### config.mk
export PLATFORM = asap7
export DESIGN_NAME = combo_lock_ctrl
export DESIGN_NICKNAME = d
export VERILOG_FILES = /design/src/rtl/combo_lock_ctrl.sv
export SDC_FILE = /design/constraint.sdc
export NUM_CORES = 1
export LEC_CHECK = 0
export ABC_AREA = 1
export BUFFER_PORTS_ARGS = -buffer_cell BUFx2_ASAP7_75t_R
export CORE_MARGIN = 1.5
export CORE_UTILIZATION = 30
export CORNER = TC
export CTS_CLUSTER_DIAMETER = 40
export CTS_CLUSTER_SIZE = 10
export DETAILED_ROUTE_END_ITERATION = 10
export GPL_TIMING_DRIVEN = 0
export REMOVE_ABC_BUFFERS = 1
export SYNTH_ARGS = -nofsm -noshare
export SYNTH_HDL_FRONTEND = slang
export SYNTH_SLANG_ARGS = --single-unit
### constraint.sdc
# times in ps, capacitances in fF
create_clock -name MAX10_CLK1_50 -period 470 [get_ports MAX10_CLK1_50]
set_input_delay 70.5 -clock MAX10_CLK1_50 [delete_from_list [all_inputs] [get_ports MAX10_CLK1_50]]
set_output_delay 70.5 -clock MAX10_CLK1_50 [all_outputs]
set_load 2 [all_outputs]
### src/rtl/combo_lock_ctrl.sv
// Keypad combination lock: input sync, one-event-per-press capture, set/lock/unlock FSM, lockout.
// Optional idle auto-relock is enabled by defining COMBO_LOCK_AUTO_RELOCK_EN.
module combo_lock_ctrl #(
  parameter int          NUM_DIGITS     = 6,
  parameter int          MAX_TRIES      = 3,
  parameter int          LOCKOUT_CYCLES = 250000000,
  parameter logic [3:0]  CLR_KEY        = 4'hF,
  parameter logic [3:0]  ENTER_KEY      = 4'hE
`ifdef COMBO_LOCK_AUTO_RELOCK_EN
  ,
  parameter int          RELOCK_CYCLES  = 500000000
`endif
) (
  input  logic                              MAX10_CLK1_50,
  input  logic                              nreset,
  input  logic [3:0]                        key_code,
  input  logic                              key_valid_n,
  output logic [4*NUM_DIGITS-1:0]           attempt,
  output logic [$clog2(NUM_DIGITS+1)-1:0]   digit_count,
  output logic                              locked,
  output logic                              set_mode,
  output logic                              lockout,
  output logic [3:0]                        fail_count,
  output logic                              unlock_pulse,
  output logic                              error_pulse
);

  localparam int             AW   = 4 * NUM_DIGITS;
  localparam int             CW   = $clog2(NUM_DIGITS + 1);
  localparam int             TW   = (LOCKOUT_CYCLES > 1) ? $clog2(LOCKOUT_CYCLES) : 1;
  localparam logic [CW-1:0]  FULL = CW'(NUM_DIGITS);
  localparam logic [3:0]     MAXF = 4'(MAX_TRIES);

  typedef enum logic [1:0] {
    CAP_IDLE,
    CAP_CAPTURE,
    CAP_WAIT_RELEASE
  } cap_state_t;

  typedef enum logic [1:0] {
    ST_UNLOCKED,
    ST_LOCKED,
    ST_LOCKOUT
  } lock_state_t;

  logic [3:0]  code_meta;
  logic [3:0]  code_sync;
  logic        vn_meta;
  logic        vn_sync;

  cap_state_t  cap_state;
  cap_state_t  cap_next;
  logic        key_event;
  logic [3:0]  key_value;

  lock_state_t state;
  lock_state_t state_next;
  logic [AW-1:0] code;
  logic [AW-1:0] code_next;
  logic [AW-1:0] attempt_next;
  logic [CW-1:0] count_next;
  logic [3:0]    fail_next;
  logic [TW-1:0] timer;
  logic [TW-1:0] timer_next;
  logic          unlock_next;
  logic          error_next;
  logic          entry_ok;
  logic          submit;

  // Two-flop synchronisers; valid_n idles high so a key held through reset is seen as a fresh press.
  always_ff @(posedge MAX10_CLK1_50 or negedge nreset) begin
    if (!nreset) begin
      code_meta <= '0;
      code_sync <= '0;
      vn_meta   <= 1'b1;
      vn_sync   <= 1'b1;
    end else begin
      // NOTE: sequential state uses non-blocking assignments so every flop samples pre-edge values.
      code_meta <= key_code;
      code_sync <= code_meta;
      vn_meta   <= key_valid_n;
      vn_sync   <= vn_meta;
    end
  end

  always_ff @(posedge MAX10_CLK1_50 or negedge nreset) begin
    if (!nreset) begin
      cap_state <= CAP_IDLE;
      key_event <= 1'b0;
      key_value <= '0;
    end else begin
      cap_state <= cap_next;
      key_event <= (cap_state == CAP_CAPTURE);
      if (cap_state == CAP_CAPTURE) begin
        key_value <= code_sync;
      end
    end
  end

  always_comb begin
    // NOTE: every combinational output gets a default first so no path leaves it unassigned (no latches).
    cap_next = cap_state;
    case (cap_state)
      CAP_IDLE:         if (!vn_sync) cap_next = CAP_CAPTURE;
      CAP_CAPTURE:      cap_next = CAP_WAIT_RELEASE;
      CAP_WAIT_RELEASE: if (vn_sync) cap_next = CAP_IDLE;
      default:          cap_next = CAP_IDLE;
    endcase
  end

`ifdef COMBO_LOCK_AUTO_RELOCK_EN
  localparam int RW = (RELOCK_CYCLES > 1) ? $clog2(RELOCK_CYCLES) : 1;

  logic [RW-1:0] idle_cnt;
  logic [RW-1:0] idle_next;
  logic          code_set;
  logic          code_set_next;

  always_ff @(posedge MAX10_CLK1_50 or negedge nreset) begin
    if (!nreset) begin
      idle_cnt <= '0;
      code_set <= 1'b0;
    end else begin
      idle_cnt <= idle_next;
      code_set <= code_set_next;
    end
  end
`endif

  always_comb begin
    state_next   = state;
    code_next    = code;
    attempt_next = attempt;
    count_next   = digit_count;
    fail_next    = fail_count;
    timer_next   = timer;
    unlock_next  = 1'b0;
    error_next   = 1'b0;

    entry_ok = key_event && (state != ST_LOCKOUT);
    submit   = entry_ok && (key_value == ENTER_KEY) && (digit_count == FULL);

    if (state == ST_LOCKOUT) begin
      if (timer == '0) begin
        state_next = ST_LOCKED;
        fail_next  = '0;
      end else begin
        timer_next = timer - 1'b1;
      end
    end

    if (entry_ok) begin
      if (key_value == CLR_KEY) begin
        attempt_next = '0;
        count_next   = '0;
      end else if (submit) begin
        attempt_next = '0;
        count_next   = '0;
        if (state == ST_UNLOCKED) begin
          code_next  = attempt;
          state_next = ST_LOCKED;
          fail_next  = '0;
        end else if (attempt == code) begin
          unlock_next = 1'b1;
          fail_next   = '0;
          state_next  = ST_UNLOCKED;
        end else begin
          error_next = 1'b1;
          fail_next  = (fail_count >= MAXF) ? MAXF : fail_count + 4'd1;
          if (fail_next == MAXF) begin
            state_next = ST_LOCKOUT;
            timer_next = TW'(LOCKOUT_CYCLES - 1);
          end
        end
      end else if (digit_count < FULL) begin
        // Slot 0 sits in the MSBs so the entry reads left to right on the display.
        for (int i = 0; i < NUM_DIGITS; i++) begin
          if (digit_count == CW'(i)) begin
            attempt_next[AW-4-4*i +: 4] = key_value;
          end
        end
        count_next = digit_count + 1'b1;
      end
    end

`ifdef COMBO_LOCK_AUTO_RELOCK_EN
    code_set_next = code_set | (submit && (state == ST_UNLOCKED));
    idle_next     = '0;
    if ((state == ST_UNLOCKED) && code_set) begin
      if (key_event) begin
        idle_next = '0;
      end else if (idle_cnt == RW'(RELOCK_CYCLES - 1)) begin
        // Counter parks at terminal count while a partial entry blocks the relock.
        idle_next = idle_cnt;
        if (digit_count == '0) begin
          state_next = ST_LOCKED;
        end
      end else begin
        idle_next = idle_cnt + 1'b1;
      end
    end
`endif
  end

  always_ff @(posedge MAX10_CLK1_50 or negedge nreset) begin
    if (!nreset) begin
      state        <= ST_UNLOCKED;
      // NOTE: the stored code is a register bank, not a memory, so it takes the async reset like all other state.
      code         <= '1;
      attempt      <= '0;
      digit_count  <= '0;
      fail_count   <= '0;
      timer        <= '0;
      unlock_pulse <= 1'b0;
      error_pulse  <= 1'b0;
    end else begin
      state        <= state_next;
      code         <= code_next;
      attempt      <= attempt_next;
      digit_count  <= count_next;
      fail_count   <= fail_next;
      timer        <= timer_next;
      unlock_pulse <= unlock_next;
      error_pulse  <= error_next;
    end
  end

  assign locked   = (state != ST_UNLOCKED);
  assign set_mode = (state == ST_UNLOCKED);
  assign lockout  = (state == ST_LOCKOUT);

endmodule

==> results.toml, run 1 <==
[outcome]
status = "complete, no violations"

[detailed_routing]
dr.pass1.iters = 3
m3_length_um = 822
drt_iter0_markers = 88
drt_wl_total_um = 1630
vias = 5593
via_per_inst = 6.05
wl_per_cell_um = 1.77
wl_m2_um = 677
wl_m4_um = 101
ant_nets = 0
drc = 0

[logic_synthesis]
yosysWarnings = 1
synth.top_cell.area_share_pct = 42.6
synth_seq_cells = 104
ys_types = 29
syn_inst = 655
synthXorXnorAreaFrac_pct = 8.66
yosys.area.top_type = "DFFASRHQNx1"
synthAdderAreaFrac_pct = 0
ys.flop_type = "DFFASRHQNx1"
yosysMostFrequentCell = "NAND2x1"
synth_simple_gate_area_share_pct = 27.0
synth_compound_area_share_pct = 15.5
syn_avg_cell_area_um2 = 0.141
synth_comb_area_leader = "simple AND/OR/NAND/NOR gates"
async_flop_share_pct = 100
syn-cell-area_um2 = 92.6
synth_common_cells = "NAND2x1, DFFASRHQNx1, INVx1"
synth.area.top_cells = "DFFASRHQNx1, NAND2x1, OAI21x1"
synth-seq-area-share_pct = 42.6

[final_layout]
drive_above_1_share_pct = 18.6
fillerInstances = 1438
final_net_count = 799
syn_to_final_growth_pct = 12.7
n_antenna_cell = 0

[cts]
cts_tree = "built"
cts_resized = 0
clock_latency_ps = 70
cts_htree_levels = 3
cts-root-buf = "BUFx4"
numCtsBuffers = 9
clk_pin_slew_worst_paths_ps = 29
clkSinkCount = 104
clock_path_buffers = 2

[global_route]
grt_max_degree = 41
grt_pass1_wl_um = 2640
grt_use_total_pct = 4.84
grt_pass1_vias = 5131
grt-ovfl-total = 0

[sta]
worst_slack_ps = 44.3
fmax_mhz = 2350
worst_pin_slew_ps = 274
max-slew-margin-rel_pct = 14.5
drv_slew = 0
hold_viol = 0
setup-violations-final = 0
hold_slack_ps = 13.4
skew_ps = 6.58
rsz0062_at_grt = "false"
period_share_pct = 90.6
finalCriticalPeriod_ps = 426
finalSetupTns_ps = 0

[floorplanning]
start_util_pct = 30.5
die_h_um = 20.6
dieWidth_um = 20.6
core.rowCount = 64
core_um2 = 303
die-area_um2 = 423
io_pins = 43

[worst_setup_path]
cp_max_fo = 27
slowest_stage = "NOR2x1"
cp.required_ps = 520
criticalPathCategory = "flip-flop to flip-flop"
cp-end-kind = "flip-flop"
path_delay_family = "simple AND/OR/NAND/NOR gates"
path_common_cell = "NOR2x2"
cp_num_buf_inv = 2
cpPeakStageDelay_ps = 97
cp_cell_sequence = "INVx2 > NOR2x2 > NOR2x2 > NAND2x2 > NOR2x1 > AND2x2 > OAI21x1 > INVx1 > AO21x1"
startpoint_type = "flip-flop"
crit_arrival_ps = 476

[power_and_ir_drop]
power_switching_mw = 0.359
pwr-share-clk_pct = 17.1
combPwrFrac_pct = 46.1
seq_power_share_pct = 36.7
swShare_pct = 43.8
ir_drop_mv = 2.18
p_leak_nw = 75.7
power.density_nw_per_um2 = 7870
intPower_mw = 0.462

[flow_run]
drv_cap = 0

[place]
dpl_worst_slack_ps = 48.5
gp_congestion = 0.512
place.detailed.hpwl_um = 1200
port-buffer-count = 42

[hold_path]
min_path_type = "primary input to asynchronous set/reset pin"
[worst reg2reg max path, stage delays in order (launching register included)]
cell and delay, ps:
DFFASRHQNx1 82, INVx2 21, NOR2x2 29, NOR2x2 37, NAND2x2 21, NOR2x1 98
AND2x2 53, OAI21x1 22, INVx1 23, AO21x1 22
[final timing paths]
kind | end | cells after the start | startpoint | slack, ps
worst max-delay path | timer[0]$_DFF_PN0_ | 9 | state[0]$_DFF_PN0_ | 44
worst min-delay path | attempt[8]$_DFFE_PN0P_ | 1 | nreset | 13
worst max register to register | timer[0]$_DFF_PN0_ | 9 | state[0]$_DFF_PN0_ | 44
worst min register to register | code_sync[0]$_DFF_PN0_ | 1 | code_meta[0]$_DFF_PN0_ | 42
max in group asynchronous | code[7]$_DFFE_PN1P_ | 2 | nreset | 335
min in group MAX10_CLK1_50 | code_meta[3]$_DFF_PN0_ | 2 | key_code[3] | 15
[stage by stage]
| stage | utilization (%) | std cells | total power, mW | instance area, um2 |
|---|---|---|---|---|
| final | 34.4 | 924 | 0.821 | 104 |
| after global routing | 34.4 | 924 | 0.861 | 104 |
| after CTS | 34.4 | 924 | 0.831 | 104 |
| after detailed placement | 33.8 | 904 | 0.691 | 102 |
| after global placement | 33.5 | 902 | 0.687 | 102 |
| after floorplan | - | 732 | 0.606 | 94.8 |
[cells in the final DEF (no fill, tap or decap), types with 15 or more instances in the layout]
cell,instances
AOI21x1,20
BUFx2,48
INVx1,77
XOR2x2,28
NOR2x1,71
XNOR2x2,22
TIEHIx1,104
OAI21x1,69
AND2x2,15
AO21x1,35
NAND2x1,128
DFFASRHQNx1,104
[registers in the layout, summed over array words and instances (netlist names), 2 cells and up]
register,count
attempt,24
key_value,4
code_meta,4
state,2
code_sync,4
digit_count,3
code,24
fail_count,4
timer,28
cap_state,2
[area by class of cell]
class / instances / area [um2] / share of cell area (%)
Sequential cell: 104 / 39.4 / 37.8
Clock buffer: 13 / 1.44 / 1.38
Timing Repair Buffer: 49 / 4.20 / 4.02
Multi-Input combinational cell: 445 / 47.4 / 45.4
Inverter: 79 / 3.48 / 3.34
Tap cell: 128 / 3.73 / 3.58
Clock inverter: 2 / 0.160 / 0.154
Tie cell: 104 / 4.55 / 4.36
[power by group through the flow]
stage	logic [mW]	registers (mW)	clock network (mW)
finish	0.379	0.302	0.141
global route	0.402	0.306	0.153
CTS	0.385	0.302	0.145
detailed placement	0.383	0.308	0
global placement	0.379	0.307	0
floorplan	0.306	0.301	0
[per-layer routing]
| metal | GRT usage (%) | vias up | share of wire, % |
|---|---|---|---|
| M7 | 0 | - | 0 |
| M1 | - | 2209 | - |
| M5 | 1.30 | 0 | 1.9 |
| M3 | 9.90 | 172 | 50 |
| M6 | 0 | 0 | 0 |
| M4 | 1.44 | 38 | 6.2 |
| M2 | 10.9 | 3174 | 41 |
[cell families after synthesis]
kind of cell | Yosys count
buffers and inverters | 105
other | 1
AOI/OAI and AO/OA | 132
and+or+nand+nor | 263
DFF | 104
xor gates and xnor gates | 50
[what timing repair did]
action | CTS | global route
endpoints found under the hold margin | 5 | 0
hold buffers | 5 | 0
setup buffers | 0 | 0
Note: power is estimated with default switching activity, not from simulation.
==> run 2, diff against run 1 <==
ABC_AREA = not set   (was 1)
==> results.toml, run 2 <==
[outcome]
status = "complete, no violations"

[final_layout]
fillerInstances = 1213
seqCellArea_um2 = 39.4
multiInputGateArea_um2 = 32.8
final_cell_mix = "DFFASRHQNx1, TIEHIx1, NAND2x1"
drive_above_1_share_pct = 30.3
top_register = "timer"
stdcell_area_um2 = 88.8
largest_reg_flops = 28
n_antenna_cell = 0
reg.largest.list = "timer (28), attempt (24), code (24)"
syn_to_final_growth_pct = 16.9
final_net_count = 634

[floorplanning]
core.rowCount = 58
dieWidth_um = 18.9
die-area_um2 = 358
core_um2 = 249
start_util_pct = 30.6
io_pins = 43
die_h_um = 18.9

[detailed_routing]
drt_iter0_markers = 106
dr.pass1.iters = 3
via_per_inst = 6.25
ant_nets = 0
vias = 4666
drc = 0
drt_wl_total_um = 1300
wl_per_cell_um = 1.75

[flow_run]
drv_cap = 0

[global_route]
grt_pass1_vias = 4189
grt_max_degree = 40
grt_use_total_pct = 4.54
grt_pass1_wl_um = 2150
grt-ovfl-total = 0

[worst_setup_path]
cp.required_ps = 520
crit_arrival_ps = 469
ff2ff_setup_slack_ps = 50
criticalPathCategory = "flip-flop to flip-flop"
startpoint_type = "flip-flop"
cp-end-kind = "flip-flop"
cp_max_fo = 20

[logic_synthesis]
yosysWarnings = 1
synth-seq-area-share_pct = 51.9
synth.top_cell.area_share_pct = 51.9
ys_types = 35
syn-cell-area_um2 = 76.0
synth_common_cells = "DFFASRHQNx1, NAND2x1, INVx1"
synth.area.top_cells = "DFFASRHQNx1, OA21x2, XOR2x2"
yosysMostFrequentCell = "DFFASRHQNx1"
yosys.area.top_type = "DFFASRHQNx1"
synth_seq_cells = 104
syn_inst = 478
syn_avg_cell_area_um2 = 0.159
ys.flop_type = "DFFASRHQNx1"
async_flop_share_pct = 100

[sta]
max-slew-margin-rel_pct = 30.9
finalCriticalPeriod_ps = 420
worst_slack_ps = 50.2
hold_slack_ps = 15.9
hold_viol = 0
period_share_pct = 89.3
fmax_mhz = 2380
worst_pin_slew_ps = 221
skew_ps = 5.55
finalSetupTns_ps = 0
rsz0062_at_grt = "false"
drv_slew = 0
setup-violations-final = 0

[cts]
cts_htree_levels = 3
cts_resized = 0
cts_tree = "built"
post-cts-setup-buffers = 0
clock_latency_ps = 68
clkSinkCount = 104
cts-root-buf = "BUFx4"
clock_path_buffers = 2
hold_buffers = 5
numCtsBuffers = 9
clk_pin_slew_worst_paths_ps = 30

[place]
gp_congestion = 0.526
port-buffer-count = 42
dpl_worst_slack_ps = 50.1
place.detailed.hpwl_um = 934
dpl_cell_area_um2 = 86.8

[power_and_ir_drop]
combPwrFrac_pct = 42.7
pwr-share-clk_pct = 16.6
swShare_pct = 38.3
intPower_mw = 0.535
power.density_nw_per_um2 = 9770
power_switching_mw = 0.332
ir_drop_mv = 3.35
seq_power_share_pct = 40.7
p_leak_nw = 64.4

[hold_path]
min_path_type = "primary input to asynchronous set/reset pin"
## run 2: cell types whose count changed after synthesis, sizes merged, moves of 7 or more
cell,before,now
NAND2,129,51
OAI21,69,2
NOR2,79,27
OA21,6,47
INV,79,49
OR2,1,17
AO21,35,20
AND4,5,17
AOI21,20,8
AND3,12,22
NAND3,12,2
BUF,26,17
OR3,2,11
AND5,0,7
## run 2: area by class of cell
cell class,instances,share of cell area (%)
Clock buffer,11,1.49
Clock inverter,3,0.345
Inverter,49,2.41
Multi-Input combinational cell,307,36.9
Sequential cell,104,44.4
Tap cell,116,3.81
Tie cell,104,5.12
Timing Repair Buffer,52,5.55
## run 2: power groups by stage
| stage | registers, mW | logic (mW) | clock network [mW] |
|---|---|---|---|
| 6_report | 0.353 | 0.371 | 0.144 |
| 4_1_cts | 0.354 | 0.375 | 0.148 |
| 3_5_place_dp | 0.361 | 0.374 | 0 |
| 5_1_grt | 0.359 | 0.393 | 0.156 |
| 3_3_place_gp | 0.361 | 0.369 | 0 |
| 2_1_floorplan | 0.351 | 0.294 | 0 |
## run 2: kinds of logic after synthesis
kind of cell / share of synthesized area (%)
xor gates and xnor gates: 9.77
DFF: 51.9
AOI/OAI and AO/OA: 12.0
other: 0.0576
and+or+nand+nor: 21.4
buffers and inverters: 4.93
## run 2: final timing paths
path / from / to / cells past startpoint
worst max-delay path: timer[1]$_DFF_PN0_ / timer[8]$_DFF_PN0_ / 6
worst min-delay path: nreset / attempt[5]$_DFFE_PN0P_ / 1
worst max register to register: timer[1]$_DFF_PN0_ / timer[8]$_DFF_PN0_ / 6
worst min register to register: code_meta[1]$_DFF_PN0_ / code_sync[1]$_DFF_PN0_ / 1
max in group asynchronous: nreset / vn_meta$_DFF_PN1_ / 2
min in group MAX10_CLK1_50: key_code[0] / code_meta[0]$_DFF_PN0_ / 2
## run 2: through the flow
| stage | instances | total power [mW] | util [%] |
|---|---|---|---|
| 6_report | 746 | 0.868 | 35.7 |
| 3_3_place_gp | 722 | 0.730 | 34.3 |
| 4_1_cts | 746 | 0.878 | 35.7 |
| 3_5_place_dp | 727 | 0.734 | 34.9 |
| 2_1_floorplan | 564 | 0.645 | - |
| 5_1_grt | 746 | 0.909 | 35.7 |
## run 2: metal layers
layer	routed length, um	up-vias	GRT usage [%]
M7	0	-	0
M6	0	0	0
M5	20	0	0.974
M4	66	32	1.52
M3	643	149	8.99
M2	573	2717	10.7
M1	-	1768	-
## run 2: critical path, stage by stage, from the launching register on
cell and delay, ps:
DFFASRHQNx1 75, AND4x2 56, AND5x2 48, AOI211x1 101
NAND3x1 65, XNOR2x2 45, NOR2x1 10
==> run 3, diff against run 2 <==
GPL_TIMING_DRIVEN = not set   (was 0)
==> results.toml, run 3 (synthesis results as in run 2) <==
[worst_setup_path]
path_delay_family = "simple AND/OR/NAND/NOR gates"
cpPeakStageDelay_ps = 84
criticalPathCategory = "flip-flop to flip-flop"
cp_cell_sequence = "OR3x1 > OR3x1 > OR4x1 > BUFx3 > NAND2x1 > OA21x2"
crit_arrival_ps = 416
path_common_cell = "OR3x1"
ff2ff_setup_slack_ps = 106
startpoint_type = "flip-flop"
cp.required_ps = 522
reg2reg_depth = 6
cp_num_buf_inv = 1
cp_max_fo = 48
cp-end-kind = "flip-flop"
slowest_stage = "DFFASRHQNx1"
rr_startpoint = "key_value[1]$_DFFE_PN0P_"
r2r_end = "code[17]$_DFFE_PN1P_"

[power_and_ir_drop]
p_leak_nw = 62.1
ir_drop_mv = 4.32
power.density_nw_per_um2 = 9800

[floorplanning]
die-area_um2 = 358
io_pins = 43
core.rowCount = 58
start_util_pct = 30.6
dieWidth_um = 18.9
core_um2 = 249
die_h_um = 18.9

[sta]
worst_pin_slew_ps = 182
finalCriticalPeriod_ps = 364
period_share_pct = 77.4
drv_slew = 0
finalSetupTns_ps = 0
setup-violations-final = 0
fmax_mhz = 2750
max-slew-margin-rel_pct = 43.1
hold_viol = 0
skew_ps = 7.32
rsz0062_at_grt = "false"

[final_layout]
top_register = "timer"
utilization_pct = 35.6
seqCellArea_um2 = 39.4
final_cell_mix = "DFFASRHQNx1, TIEHIx1, NAND2x1"
final_net_count = 635
syn_to_final_growth_pct = 16.3
drive_above_1_share_pct = 30.6
fillerInstances = 1195
largest_reg_flops = 28
reg.largest.list = "timer (28), attempt (24), code (24)"
final_cells = 749
n_antenna_cell = 0
multiInputGateArea_um2 = 32.8

[detailed_routing]
vias = 4669
drt_iter0_markers = 67
wl_per_cell_um = 1.76
ant_nets = 0
via_per_inst = 6.23
drc = 0
dr.pass1.iters = 2
drt_wl_total_um = 1320

[global_route]
grt_pass1_wl_um = 2080
grt_use_total_pct = 4.45
grt_pass1_vias = 4040
grt_max_degree = 49
grt-ovfl-total = 0

[hold_path]
min_from = "key_code[1]"
min_path_type = "primary input to flip-flop"
holdPathEnd = "code_meta[1]$_DFF_PN0_"
hold_depth = 2

[place]
port-buffer-count = 42
place.detailed.hpwl_um = 938
gp_congestion = 0.518
dp.cells = 728

[cts]
clk_pin_slew_worst_paths_ps = 32
numCtsBuffers = 9
cts_tree = "built"
clock_path_buffers = 2
post-cts-setup-buffers = 0
clkSinkCount = 104
clock_latency_ps = 70
cts-root-buf = "BUFx4"
cts_htree_levels = 3

[flow_run]
drv_cap = 0

[outcome]
status = "complete, no violations"
[run 3: cell count changes in the layout (fill, tap and decap cells not counted), sizes merged]
cell | previous run | this run
BUF | 63 | 62
CKINVDC | 0 | 2
INV | 52 | 54
[run 3: layout make-up]
class	count	share of cell area, %
clock buffers	9	1.04
clock inverters	7	1.34
inverters	49	2.42
multi-input cells	307	37.1
flip-flops and latches	104	44.6
well taps	116	3.83
tie cells	104	5.15
repair buffers	53	4.55
[run 3: per-stage QoR]
step / instance area [um2] / worst slack, ps / total power, mW / hold slack [ps]
5_1_grt: 88.4 / 96.8 / 0.904 / 6.86
6_report: 88.4 / 106 / 0.866 / 14.2
3_5_place_dp: 85.9 / 120 / 0.733 / 46.9
2_1_floorplan: 78.9 / 55.3 / 0.645 / 43.8
4_1_cts: 88.4 / 112 / 0.876 / 9.37
3_3_place_gp: 85.9 / 120 / 0.732 / 46.8
[run 3: worst max path at each step]
stage	from	end	slack [ps]	depth (start not counted)
global placement	state[1]$_DFF_PN0_	timer[9]$_DFF_PN0_	120	6
finish	key_value[1]$_DFFE_PN0P_	code[17]$_DFFE_PN1P_	106	6
detailed placement	state[1]$_DFF_PN0_	timer[4]$_DFF_PN0_	120	6
floorplan	key_value[1]$_DFFE_PN0P_	code[0]$_DFFE_PN1P_	55	5
global route	state[1]$_DFF_PN0_	timer[5]$_DFF_PN0_	97	6
CTS	state[1]$_DFF_PN0_	timer[5]$_DFF_PN0_	112	6
[run 3: routing by layer]
metal,track usage (%),wire [um],vias to the layer above
M1,-,-,1770
M2,10.7,565,2683
M3,8.57,645,187
M4,1.52,82,29
M5,1.05,25,0
M6,0,0,0
M7,0,0,-
[run 3: timing repair]
item	4_1_cts	5_1_grt
gates resized for setup	0	0
hold buffers	5	0
endpoints found under the hold margin	5	0
setup endpoints to repair	0	0
[run 3: where the power goes]
group | switching (mW) | total (mW) | internal [mW]
combinational | 0.176 | 0.369 | 0.193
clock | 0.0990 | 0.144 | 0.0452
sequential | 0.0698 | 0.353 | 0.283
